<file path="src/rtl/chunked_adder_seq_pkg.sv">
// Shared definitions for the chunked add/subtract unit: FSM states and default widths.
package chunked_adder_seq_pkg;

  localparam int DEFAULT_WIDTH = 16;
  localparam int DEFAULT_CHUNK = 4;

  typedef enum logic [1:0] {
    S_IDLE = 2'd0,
    S_BUSY = 2'd1,
    S_DONE = 2'd2
  } state_t;

endpackage

</file>
<file path="src/rtl/chunked_adder_seq_ripple.sv">
// Combinational N-bit ripple-carry adder built from 1-bit full-adder cells.
module ripple_adder_n #(
  parameter int N = 4
) (
  input  logic [N-1:0] a,
  input  logic [N-1:0] b,
  input  logic         c_in,
  output logic [N-1:0] sum,
  output logic         c_out
);

  logic [N:0] carry;

  assign carry[0] = c_in;

  for (genvar i = 0; i < N; i++) begin : g_fa
    assign sum[i]       = a[i] ^ b[i] ^ carry[i];
    assign carry[i + 1] = (a[i] & b[i]) | (carry[i] & (a[i] ^ b[i]));
  end

  assign c_out = carry[N];

endmodule

</file>
<file path="src/rtl/chunked_adder_seq.sv">
// Multi-cycle add/subtract: one CHUNK-bit ripple slice reused over WIDTH/CHUNK cycles
// with a registered inter-chunk carry and valid/ready handshakes on both sides.
module chunked_adder_seq
  import chunked_adder_seq_pkg::*;
#(
  parameter int WIDTH = DEFAULT_WIDTH,
  parameter int CHUNK = DEFAULT_CHUNK
) (
  input  logic             clk,
  input  logic             rst_n,
  input  logic             in_valid,
  output logic             in_ready,
  input  logic [WIDTH-1:0] a,
  input  logic [WIDTH-1:0] b,
  input  logic             c_in,
  input  logic             sub,
  output logic             out_valid,
  input  logic             out_ready,
  output logic [WIDTH-1:0] sum,
  output logic             c_out,
  output logic             overflow
);

  localparam int NCHUNK = WIDTH / CHUNK;
  localparam int IDX_W  = (NCHUNK > 1) ? $clog2(NCHUNK) : 1;

  if ((CHUNK < 1) || (CHUNK > WIDTH) || ((WIDTH % CHUNK) != 0)) begin : g_bad_params
    $error("chunked_adder_seq: CHUNK must divide WIDTH and satisfy 1 <= CHUNK <= WIDTH");
  end

  state_t           state;
  logic [WIDTH-1:0] a_sh;
  logic [WIDTH-1:0] b_sh;
  logic             carry;
  logic [IDX_W-1:0] chunk_idx;
  logic [CHUNK-1:0] slice_sum;
  logic             slice_cout;
  logic [WIDTH-1:0] sum_next;

  // Operands shift right each BUSY cycle so the slice always sees the low CHUNK bits.
  ripple_adder_n #(.N(CHUNK)) u_slice (
    .a    (a_sh[CHUNK-1:0]),
    .b    (b_sh[CHUNK-1:0]),
    .c_in (carry),
    .sum  (slice_sum),
    .c_out(slice_cout)
  );

  // Slice results enter at the top of sum; after NCHUNK shifts every chunk sits in place.
  if (CHUNK == WIDTH) begin : g_single_chunk
    assign sum_next = slice_sum;
  end else begin : g_multi_chunk
    assign sum_next = {slice_sum, sum[WIDTH-1:CHUNK]};
  end

  always_ff @(posedge clk) begin
    if (!rst_n) begin
      state     <= S_IDLE;
      a_sh      <= '0;
      b_sh      <= '0;
      carry     <= 1'b0;
      chunk_idx <= '0;
      sum       <= '0;
      c_out     <= 1'b0;
      overflow  <= 1'b0;
      in_ready  <= 1'b1;
      out_valid <= 1'b0;
    end else begin
      case (state)
        S_IDLE: begin
          if (in_valid) begin
            a_sh      <= a;
            b_sh      <= b ^ {WIDTH{sub}};
            carry     <= c_in ^ sub;
            chunk_idx <= '0;
            in_ready  <= 1'b0;
            state     <= S_BUSY;
          end
        end
        S_BUSY: begin
          sum   <= sum_next;
          a_sh  <= a_sh >> CHUNK;
          b_sh  <= b_sh >> CHUNK;
          carry <= slice_cout;
          if (chunk_idx == IDX_W'(NCHUNK - 1)) begin
            // The final slice holds the operand MSBs, so overflow is decided here.
            chunk_idx <= '0;
            c_out     <= slice_cout;
            overflow  <= (a_sh[CHUNK-1] == b_sh[CHUNK-1]) &&
                         (slice_sum[CHUNK-1] != a_sh[CHUNK-1]);
            out_valid <= 1'b1;
            state     <= S_DONE;
          end else begin
            chunk_idx <= chunk_idx + 1'b1;
          end
        end
        S_DONE: begin
          if (out_ready) begin
            out_valid <= 1'b0;
            in_ready  <= 1'b1;
            state     <= S_IDLE;
          end
        end
        default: state <= S_IDLE;
      endcase
    end
  end

endmodule
</file>
<file path="config.mk">
export PLATFORM = asap7
export DESIGN_NAME = chunked_adder_seq
export DESIGN_NICKNAME = d
export VERILOG_FILES = /design/src/rtl/chunked_adder_seq_pkg.sv /design/src/rtl/chunked_adder_seq_ripple.sv /design/src/rtl/chunked_adder_seq.sv
export SDC_FILE = /design/constraint.sdc
export NUM_CORES = 1
export LEC_CHECK = 0
export BUFFER_PORTS_ARGS = -buffer_cell BUFx2_ASAP7_75t_R
export CORE_MARGIN = 0.75
export CORE_UTILIZATION = 51
export CORNER = TC
export CTS_BUF_LIST = BUFx16f_ASAP7_75t_R
export DETAILED_ROUTE_END_ITERATION = 16
export GPL_ROUTABILITY_DRIVEN = 0
export PLACE_DENSITY = 0.78
export SLEW_MARGIN = 20
export SYNTH_ARGS = -nofsm -noshare
export SYNTH_HDL_FRONTEND = slang
export SYNTH_SLANG_ARGS = --single-unit
export TNS_END_PERCENT = 100
</file>
<file path="constraint.sdc">
# times in ps, capacitances in fF
create_clock -name clk -period 270 [get_ports clk]
set_input_delay 27 -clock clk [delete_from_list [all_inputs] [get_ports clk]]
set_output_delay 27 -clock clk [all_outputs]
set_load 0.5 [all_outputs]
</file>
==> results of run 1 <==
[synthesized netlist by cell type (2+ instances only)]
master,instances,area (um^2)
OA211x2,24,2.80
AO32x1,21,2.45
XOR2x2,17,2.73
NAND2x1,18,1.57
AO21x2,11,1.12
OA21x2,16,1.63
DFFHQNx1,57,16.6
BUFx2,10,0.729
BUFx4f,2,0.233
INVx1,54,2.36
BUFx3,7,0.612
BUFx6f,3,0.437
AND3x1,3,0.262
AO21x1,15,1.31
AOI221x1,8,1.63
FAx1,4,0.816
NOR2x1,2,0.175
AND2x2,14,1.22
OR3x1,6,0.525
[logic make-up after synthesis]
kind of cell | Yosys count | share of synthesized area, %
AND/OR/NAND/NOR | 49 | 11.2
flip-flops | 57 | 41.4
XOR/XNOR | 17 | 6.79
AO/OA/AOI/OAI | 96 | 27.5
adder cells (fa/ha/maj) | 4 | 2.03
buffers and inverters | 77 | 11.1
[cell type report]
class / instances / area (um^2) / share of cell area (%)
clock inverter: 7 / 0.481 / 0.981
clock buffer: 9 / 2.89 / 5.89
sequential: 57 / 16.6 / 33.9
tap: 64 / 1.87 / 3.80
timing repair buffer: 72 / 5.64 / 11.5
multi-input combinational: 166 / 19.1 / 38.9
inverter: 55 / 2.45 / 4.99
[path summary, 6_finish.rpt]
kind                     endpoint  slack [ps]  depth (start not counted)
min reg2reg  a_sh[7]$_SDFFE_PN0P_          62                          1
max          sum[15]$_SDFFE_PN0P_         -52                         10
max reg2reg  sum[15]$_SDFFE_PN0P_         -52                         10
min          a_sh[2]$_SDFFE_PN0P_          13                          3
[placed cells by master, fill, tap and decap left out, drive strengths merged, types with 2 or more instances in the layout]
cell / count
BUF: 81
INV: 62
DFFHQN: 57
AO21: 26
OA211: 24
AO32: 21
NAND2: 19
XOR2: 17
OA21: 16
AND2: 15
AOI221: 8
OR3: 6
FA: 4
AND3: 4
NOR2: 2
[where the power goes]
part / internal [uW] / switching (uW)
registers: 280 / 8.78
logic: 67.9 / 57.5
clock network: 236 / 123
total: 584 / 190
[flip-flops by register name (all words and copies together), names as in the netlist]
signal	flops
carry	1
chunk_idx	2
state	2
sum	16
in_ready	1
out_valid	1
c_out	1
a_sh	16
overflow	1
b_sh	16
[per-layer routing]
layer  vias to the layer above  track usage [%]  wire [um]
M1                        1135                -          -
M2                        1549             18.0        280
M3                         166             17.4        355
M4                          40             2.23         49
M5                           0             3.96         29
M6                           0                0          0
M7                           -                0          0
[tightest hold or removal path, stage by stage]
cell and delay, ps:
BUFx2 15, NAND2x1 12, AOI221x1 15
[timing repair]
action | in CTS | in global routing
setup endpoints to repair | 4 | 5
gates resized for setup | 1 | 0
gates cloned | 0 | 0
setup buffers | 1 | 1
pin swaps | 0 | 1
[stage by stage]
| step | worst slack [ps] | instances | util (%) | hold WS, ps | TNS (ps) |
|---|---|---|---|---|---|
| floorplan | -38.5 | 300 | - | 41.5 | -96.1 |
| global placement | -42.8 | 412 | 59.5 | 60.7 | -128 |
| detailed placement | -48.3 | 412 | 59.5 | 60.1 | -148 |
| CTS | -53.1 | 429 | 64.0 | 11.8 | -175 |
| global route | -63.4 | 430 | 64.1 | 12.2 | -219 |
| finish | -51.8 | 430 | 64.1 | 13.1 | -168 |
==> metrics.md, run 1 <==
| Metric | Value |
|---|---|
| Sink Count | `57` |
| Setup crit end kind | `register` |
| # diodes | `0` |
| Worst r2r src | `a_sh[0]$_SDFFE_PN0P_` |
| CORE AREA | `76.5 um^2` |
| Post-synth cell types | `27` |
| Min-Delay Path Class | `input pin to register` |
| CP Data Required Time | `301 ps` |
| Maximum number of pins on one net before global-route repair | `33` |
| Synth async-reset ratio | `0%` |
| Worst setup path start | `a_sh[0]$_SDFFE_PN0P_` |
| Fin crit share | `119%` |
| Vias | `2890` |
| Sequential-to-total area share from yosys stat | `just over 40%` |
| Fmax | `roughly 3100 MHz` |
| Fraction of layout cells with a size suffix above 1 | `48.1%` |
| Horiz. Die Dim | `10.4 um` |
| Drt wl/cell | `about 1.7 um` |
| Row cnt | `32` |
| Synthesized area per cell | `about 0.13 um^2` |
| Post-synthesis register bit count | `57` |
| MaxCap Viol Count | `0` |
| Global-route wire length before repair | `between 1 and 1.5 mm` |
| Post-route ant nets | `0` |
| Kind of critical path | `register to register` |
| RSZ-0062 raised after global routing | `true` |
| Post-Synthesis Cell Area | `40.2 um^2` |
| Setup crit start kind | `register` |
| Initial Utilization | `52.5%` |
| Final hold viol count | `0` |
| Syn. warnings | `1` |
| Reg clk slew, reported paths | `10 ps` |
| DIE AREA | `108 um^2` |
| Drt pass-1 iters | `4` |
| Nets@finish | `403` |
| Post-DP Area | `45.5 um^2` |
| Slowest CP cell | `FAx1` |
| Worst EP arrival | `353 ps` |
| Tot GR Track Use | `under 10%` |
| Peak supply drop | `0.00534 V` |
| Crit path cell chain | `INVx1, FAx1, INVx1, FAx1, INVx1, FAx1, INVx1, FAx1, NAND2x1, OA211x2` |
| Clock Latency Late Sink | `approximately 47 ps` |
| Cell area power density | `15800 mW/mm^2` |
| Congestion Overflow GR | `0` |
| Port bufs | `57` |
| Drt total wl | `715 um` |
| CTS Hold Buffers Added | `0` |
| # fillers | `399` |
| Tmin final | `322 ps` |
| 1st-iter DRT viols | `roughly 110` |
| Power, Total | `774 uW` |
| Syn_nets | `about 340` |
| Vias in the first global route | `~2.8k` |
| Final HPWL DP | `501 um` |
| Inserted Clock Buffers | `9` |
| DRC | `0` |
| Area Overhead vs Synth | `22.1%` |
| Die Y | `10.4 um` |
| Leak Pwr | `between 0.04 and 0.05 uW` |
| Worst-Margin Slew | `112 ps` |
| Mapped Cells | `300` |
| Failing checks | `negative setup slack` |
| Hold_sp | `a[2]` |
| Final Slew Violations | `0` |
| H-tree Lvls | `3` |
| IO Count | `58` |
| CTS Root Buffer Type | `BUFx16f` |
| Clock Skew | `around 3.9 ps` |
| DR vias/cell | `6.72` |
| Largest fanout on the critical path | `2` |
| Headroom to the max-slew limit | `around two thirds` |
| PnR worst setup slack | `-51.8 ps` |
| CP top delay family | `adder cells` |
| Finish-stage setup viols | `4` |
| Design area | `approximately 49 um^2` |
| Worst stage delay on the critical path | `56 ps` |
| Buf+Inv Stages, Crit Path | `4` |
| Ys flop type | `DFFHQNx1` |
| TritonCTS clock tree | `built` |
| Status | `finished with violations` |
| Clk buf depth | `2` |
Note: power is estimated with default switching activity, not from simulation.
==> run 2: changes to the inputs <==
--- a/config.mk
+++ b/config.mk
@@ -6,13 +6,15 @@
 export NUM_CORES = 1
 export LEC_CHECK = 0
 export BUFFER_PORTS_ARGS = -buffer_cell BUFx2_ASAP7_75t_R
+export CELL_PAD_IN_SITES_DETAIL_PLACEMENT = 1
+export CELL_PAD_IN_SITES_GLOBAL_PLACEMENT = 1
 export CORE_MARGIN = 0.75
-export CORE_UTILIZATION = 51
+export CORE_UTILIZATION = 40
 export CORNER = TC
 export CTS_BUF_LIST = BUFx16f_ASAP7_75t_R
 export DETAILED_ROUTE_END_ITERATION = 16
 export GPL_ROUTABILITY_DRIVEN = 0
-export PLACE_DENSITY = 0.78
+export PLACE_DENSITY_LB_ADDON = 0.1
 export SLEW_MARGIN = 20
 export SYNTH_ARGS = -nofsm -noshare
 export SYNTH_HDL_FRONTEND = slang
==> run 2 against run 1 <==
The flow still finishes with violations (negative setup slack). Sequential cell count unchanged. Non-clock buffer count decreased by 1. Clock-buffer cell count unchanged. Hold slack got worse by 2.8 ps. Clock power decreased by 3%. Critical endpoint unchanged.
==> metrics.md, run 2 (synthesis results as in run 1) <==
| Metric | Value |
|---|---|
| Clock Skew | `4.51 ps (+0.613 ps)` |
| Largest fanout on the critical path | `2 (unchanged)` |
| Setup crit start kind | `register` |
| Drt wl/cell | `1.81 um (+8.6%)` |
| Clk buf depth | `2 (unchanged)` |
| Hold Path Cell Cnt | `3 (unchanged)` |
| CP top delay family | `adder cells` |
| Sink Count | `57 (unchanged)` |
| DR vias/cell | `6.39 (-4.9%)` |
| Global-route wire length before repair | `1.31 mm (+9.4%)` |
| IO Count | `58 (unchanged)` |
| Slowest CP cell | `DFFHQNx1` |
| CP Data Required Time | `302 ps (about the same)` |
| DRC | `0 (unchanged)` |
| TritonCTS clock tree | `built` |
| Finish-stage setup viols | `4 (unchanged)` |
| Biggest regs | `a_sh x16, b_sh x16, sum x16` |
| Reg clk slew, reported paths | `10 ps (about the same)` |
| Final hold viol count | `0 (unchanged)` |
| Drt total wl | `787 um (+10%)` |
| Status | `finished with violations` |
| Congestion Overflow GR | `0 (unchanged)` |
| Leak Pwr | `0.0428 uW (-2.0%)` |
| PnR worst setup slack | `-43.9 ps (+7.96 ps)` |
| 1st-iter DRT viols | `85 (-21%)` |
| CP Depth | `10 (unchanged)` |
| Area Overhead vs Synth | `21.7%` |
| Fin crit share | `116% (-2.9 points)` |
| Inserted Clock Buffers | `9 (unchanged)` |
| Die Y | `11.5 um (+11%)` |
| R2r worst-path depth | `10 (unchanged)` |
| Hold WS | `10.3 ps (-2.85 ps)` |
| Final instance count without filler cells | `436 (+1.4%)` |
| Worst-Margin Slew | `98.6 ps (-13.4 ps)` |
| Most frequent cells in the layout | `DFFHQNx1, BUFx2, INVx1` |
| Min-Delay Path Class | `input pin to register` |
| Headroom to the max-slew limit | `69.2% (+4.2 points)` |
| Inst Count DP | `421 (+2.2%)` |
| Place WS | `-49.6 ps (-1.26 ps)` |
| # diodes | `0 (unchanged)` |
| Post-DP Area | `45.6 um^2 (+0.32%)` |
| CORE AREA | `97.1 um^2 (+27%)` |
| Failing checks | `negative setup slack` |
| Vias | `2788 (-3.5%)` |
| DIE AREA | `133 um^2 (+23%)` |
| Horiz. Die Dim | `11.5 um (+11%)` |
| Most used cell, CP | `FAx1` |
| Crit path cell chain | `INVx2, FAx1, INVx1, FAx1, INVx1, FAx1, INVx1, FAx1, NAND2x1, OA211x2` |
| CTS Root Buffer Type | `BUFx16f` |
| Tmin final | `314 ps (-7.96 ps)` |
| RSZ-0062 raised after global routing | `true` |
| Power, Total | `763 uW (-1.5%)` |
| Tot GR Track Use | `7.64% (-0.90 points)` |
| MaxCap Viol Count | `0 (unchanged)` |
| Setup crit end kind | `register` |
| Row cnt | `36 (+13%)` |
| H-tree Lvls | `3 (unchanged)` |
| Fraction of layout cells with a size suffix above 1 | `47.8% (-0.29 points)` |
| Buf+Inv Stages, Crit Path | `4 (unchanged)` |
| Kind of critical path | `register to register` |
| Drt pass-1 iters | `4 (unchanged)` |
| Post-route ant nets | `0 (unchanged)` |
| Worst stage delay on the critical path | `56 ps (about the same)` |
| Initial Utilization | `41.4% (-11 points)` |
| Final Slew Violations | `0 (unchanged)` |
| Fmax | `3190 MHz (+2.5%)` |
| Port bufs | `57 (unchanged)` |
| Worst EP arrival | `345 ps (-8 ps)` |
| Vias in the first global route | `2819 (+0.50%)` |
| Nets@finish | `402 (-0.25%)` |
| Cell area power density | `15600 mW/mm^2 (-1.2%)` |
| Post-CTS setup buffer count | `0 (-1)` |
| Clock Latency Late Sink | `48 ps (about the same)` |
| Maximum number of pins on one net before global-route repair | `28 (-15%)` |
| Design area | `48.9 um^2 (-0.30%)` |
| Peak supply drop | `0.00483 V (-9.5%)` |
| Final HPWL DP | `577 um (+15%)` |
run 2: cell count changes in the layout (fill, tap and decap cells not counted), sizes merged:
cell / change
INV: -1
BUF: -1
run 2: worst min-delay path: cells and delay by family:
family,cells,cell delay (ps)
AOI/OAI and AO/OA,1,14
and+or+nand+nor,1,11
buffers and inverters,1,15
run 2: area by class of cell:
class | count | area [um^2]
Timing Repair Buffer | 71 | 5.38
Clock buffer | 9 | 2.89
Clock inverter | 6 | 0.350
Tap cell | 72 | 2.10
Sequential cell | 57 | 16.6
Fill cell | 654 | 48.2
Multi-Input combinational cell | 166 | 19.1
Inverter | 55 | 2.46
run 2: final timing paths:
path / startpoint / to / slack, ps
setup / recovery: a_sh[0]$_SDFFE_PN0P_ / sum[15]$_SDFFE_PN0P_ / -44
hold / removal: a[4] / a_sh[4]$_SDFFE_PN0P_ / 10
setup reg to reg: a_sh[0]$_SDFFE_PN0P_ / sum[15]$_SDFFE_PN0P_ / -44
hold reg to reg: a_sh[7]$_SDFFE_PN0P_ / a_sh[7]$_SDFFE_PN0P_ / 61
run 2: power breakdown:
| group | switching [uW] | internal (uW) |
|---|---|---|
| Clock | 116 | 233 |
| Sequential | 8.87 | 280 |
| Combinational | 57.4 | 66.8 |
run 2: per-stage QoR:
| stage | util, % | setup TNS [ps] |
|---|---|---|
| finish | 50.4 | -148 |
| global route | 50.4 | -227 |
| CTS | 50.3 | -165 |
| detailed placement | 47.0 | -157 |
| global placement | 47.0 | -132 |
| floorplan | - | -96.1 |
run 2: timing repair:
action | CTS | global route
endpoints found under the setup margin | 4 | 5
endpoints found under the hold margin | 0 | 0
hold buffers | 0 | 0
gates resized for setup | 0 | 2
pin swaps | 0 | 2
run 2: metal layers:
| layer | GRT usage [%] | wire [um] | vias to the layer above |
|---|---|---|---|
| M3 | 14.3 | 344 | 111 |
| M1 | - | - | 1132 |
| M4 | 2.03 | 37 | 46 |
| M6 | 0 | 0 | 0 |
| M2 | 18.1 | 371 | 1499 |
| M5 | 3.07 | 34 | 0 |
| M7 | 0 | 0 | - |
==> run 3: changes to the inputs <==
--- a/config.mk
+++ b/config.mk
@@ -14,7 +14,7 @@
 export CTS_BUF_LIST = BUFx16f_ASAP7_75t_R
 export DETAILED_ROUTE_END_ITERATION = 16
 export GPL_ROUTABILITY_DRIVEN = 0
-export PLACE_DENSITY_LB_ADDON = 0.1
+export PLACE_DENSITY = 0.83
 export SLEW_MARGIN = 20
 export SYNTH_ARGS = -nofsm -noshare
 export SYNTH_HDL_FRONTEND = slang
==> run 3 against run 2 <==
The flow still finishes with violations (negative setup slack). Largest cell class unchanged. Critical path depth stayed put. Power rose by 15%. Final cell count grew 0.46%.
==> metrics.md, run 3 (synthesis results as in run 1) <==
| Metric | Value |
|---|---|
| RR Endpoint | `sum[15]$_SDFFE_PN0P_` |
| Clock Latency Late Sink | `47 ps (about the same)` |
| Fmax | `3180 MHz (-0.28%)` |
| Crit path cell chain | `INVx1, FAx1, INVx1, FAx1, INVx1, FAx1, INVx1, FAx1, NAND2x1, OA211x2` |
| Final HPWL DP | `609 um (+5.5%)` |
| Largest fanout on the critical path | `2 (unchanged)` |
| CP top delay family | `adder cells` |
| IO Count | `58 (unchanged)` |
| Setup crit end kind | `register` |
| Status | `finished with violations` |
| DRT M2 WL | `316 um (-15%)` |
| Cts repair resizes | `0 (unchanged)` |
| Hold Path Cell Cnt | `3 (unchanged)` |
| Congestion Overflow GR | `0 (unchanged)` |
| Tot GR Track Use | `8.19% (+0.54 points)` |
| Initial Utilization | `41.4% (unchanged)` |
| CP Data Required Time | `302 ps (about the same)` |
| Setup crit start kind | `register` |
| Clk buf depth | `2 (unchanged)` |
| Flop pwr share | `32.9% (-5.0 points)` |
| Clock network power share | `52.7% (+6.9 points)` |
| Drt pass-1 iters | `4 (unchanged)` |
| Worst-Margin Slew | `106 ps (+7.81 ps)` |
| Place WS | `-51.6 ps (-1.99 ps)` |
| Kind of critical path | `register to register` |
| Failing checks | `negative setup slack` |
| Tmin final | `315 ps (+0.889 ps)` |
| Internal | `679 uW (+17%)` |
| Nets@finish | `403 (+0.25%)` |
| Logic pwr share | `14.4% (-1.9 points)` |
| Finish-stage setup viols | `4 (unchanged)` |
| Area Overhead vs Synth | `24.8%` |
| Reg area | `16.6 um^2 (unchanged)` |
| WHS Endpoint | `a_sh[5]$_SDFFE_PN0P_` |
| Vias | `2895 (+3.8%)` |
| # diodes | `0 (unchanged)` |
| Worst stage delay on the critical path | `53 ps (-3 ps)` |
| Buf+Inv Stages, Crit Path | `4 (unchanged)` |
| RSZ-0062 raised after global routing | `true` |
| Slowest CP cell | `DFFHQNx1` |
| CTS Root Buffer Type | `BUFx16f` |
| Total negative slack | `-157 ps (-9.01 ps)` |
| Inserted Clock Buffers | `9 (unchanged)` |
| Vias in the first global route | `2974 (+5.5%)` |
| H-tree Lvls | `3 (unchanged)` |
| Drt wl/cell | `1.96 um (+8.5%)` |
| Clock Skew | `3.34 ps (-1.17 ps)` |
| Biggest regs | `a_sh x16, b_sh x16, sum x16` |
| Most frequent cells in the layout | `DFFHQNx1, BUFx2, INVx1` |
| Peak supply drop | `0.00570 V (+18%)` |
| Fraction of layout cells with a size suffix above 1 | `47.8% (about the same)` |
| Horiz. Die Dim | `11.5 um (unchanged)` |
| DR vias/cell | `6.61 (+3.4%)` |
| 1st-iter DRT viols | `69 (-19%)` |
| WL M4 | `67 um (+81%)` |
| Reg2Reg Setup Slack | `-45 ps (about the same)` |
| Headroom to the max-slew limit | `66.7% (-2.4 points)` |
| PnR worst setup slack | `-44.8 ps (-0.889 ps)` |
| Die Y | `11.5 um (unchanged)` |
| Reg clk slew, reported paths | `10 ps (about the same)` |
| DIE AREA | `133 um^2 (unchanged)` |
| Final hold viol count | `0 (unchanged)` |
| Leak Pwr | `0.0450 uW (+5.1%)` |
| Post-route ant nets | `0 (unchanged)` |
| Worst EP arrival | `347 ps (about the same)` |
| Maximum number of pins on one net before global-route repair | `32 (+14%)` |
| Sink Count | `57 (unchanged)` |
| Min-Delay Path Class | `input pin to register` |
| Port bufs | `57 (unchanged)` |
| Global-route wire length before repair | `1.39 mm (+6.0%)` |
| Multi-input gate area | `19.1 um^2 (unchanged)` |
| DRC | `0 (unchanged)` |
| Switching Share | `22.7% (-1.2 points)` |
| Final Slew Violations | `0 (unchanged)` |
| Worst r2r src | `a_sh[0]$_SDFFE_PN0P_` |
| WL M3 | `440 um (+28%)` |
| NetSw | `199 uW (+9.3%)` |
| TritonCTS clock tree | `built` |
| # fillers | `641 (-2.0%)` |
| Drt total wl | `858 um (+9.0%)` |
| MaxCap Viol Count | `0 (unchanged)` |
| Cell area power density | `17500 mW/mm^2 (+12%)` |
| R2r worst-path depth | `10 (unchanged)` |
| Row cnt | `36 (unchanged)` |
| Hold_sp | `a[5]` |
| CORE AREA | `97.1 um^2 (unchanged)` |
| CTS Hold Buffers Added | `0 (unchanged)` |
| Fin crit share | `117% (+0.33 points)` |
-- run 3: final cells by class --
cell class                 instances  share of cell area, %
clock buffer                      13                   8.32
clock inverter                     3                  0.436
inverter                          55                   4.86
multi-input combinational        166                   38.1
sequential                        57                   33.2
tap                               72                   4.19
timing repair buffer              72                   10.9
-- run 3: repair_timing --
| action | CTS | global route |
|---|---|---|
| pin swaps | 0 | 2 |
| endpoints found under the hold margin | 0 | 0 |
| setup buffers | 1 | 0 |
| setup endpoints to repair | 4 | 5 |
-- run 3: how the worst max path moves through the flow --
stage | from | endpoint | slack [ps] | cells past startpoint
global placement | a_sh[0]$_SDFFE_PN0P_ | sum[15]$_SDFFE_PN0P_ | -43 | 10
floorplan | a_sh[0]$_SDFFE_PN0P_ | sum[15]$_SDFFE_PN0P_ | -38 | 10
detailed placement | a_sh[0]$_SDFFE_PN0P_ | sum[15]$_SDFFE_PN0P_ | -52 | 10
finish | a_sh[0]$_SDFFE_PN0P_ | sum[15]$_SDFFE_PN0P_ | -45 | 10
global route | a_sh[0]$_SDFFE_PN0P_ | sum[15]$_SDFFE_PN0P_ | -58 | 10
CTS | a_sh[0]$_SDFFE_PN0P_ | sum[15]$_SDFFE_PN0P_ | -46 | 10
-- run 3: through the flow --
step	power (uW)	hold slack [ps]	cells	instance area, um^2	util [%]
after floorplan	392	41.5	300	40.2	-
after global placement	417	60.7	421	45.6	47.0
after detailed placement	419	60.8	421	45.6	47.0
after CTS	881	11.1	438	50.1	51.6
after global routing	897	13.0	438	50.1	51.6
final	879	11.2	438	50.1	51.6
-- run 3: power by group through the flow --
stage	Combinational, uW	Clock (uW)	Sequential [uW]
after floorplan	98.6	0	293
final	127	463	289
after global routing	134	473	290
after detailed placement	125	0	294
after global placement	123	0	294
after CTS	127	465	289
-- run 3: per-layer routing --
layer	up-vias	GRT usage (%)	part of all wire, %
M2	1576	16.8	37
M7	-	0	0
M3	141	17.3	51
M5	0	2.82	3.8
M1	1135	-	-
M4	43	2.93	7.8
M6	0	0	0
-- run 3: worst min-delay path, stage by stage --
cell      delay, ps
BUFx2            15
NAND2x1          11
AOI221x1         14
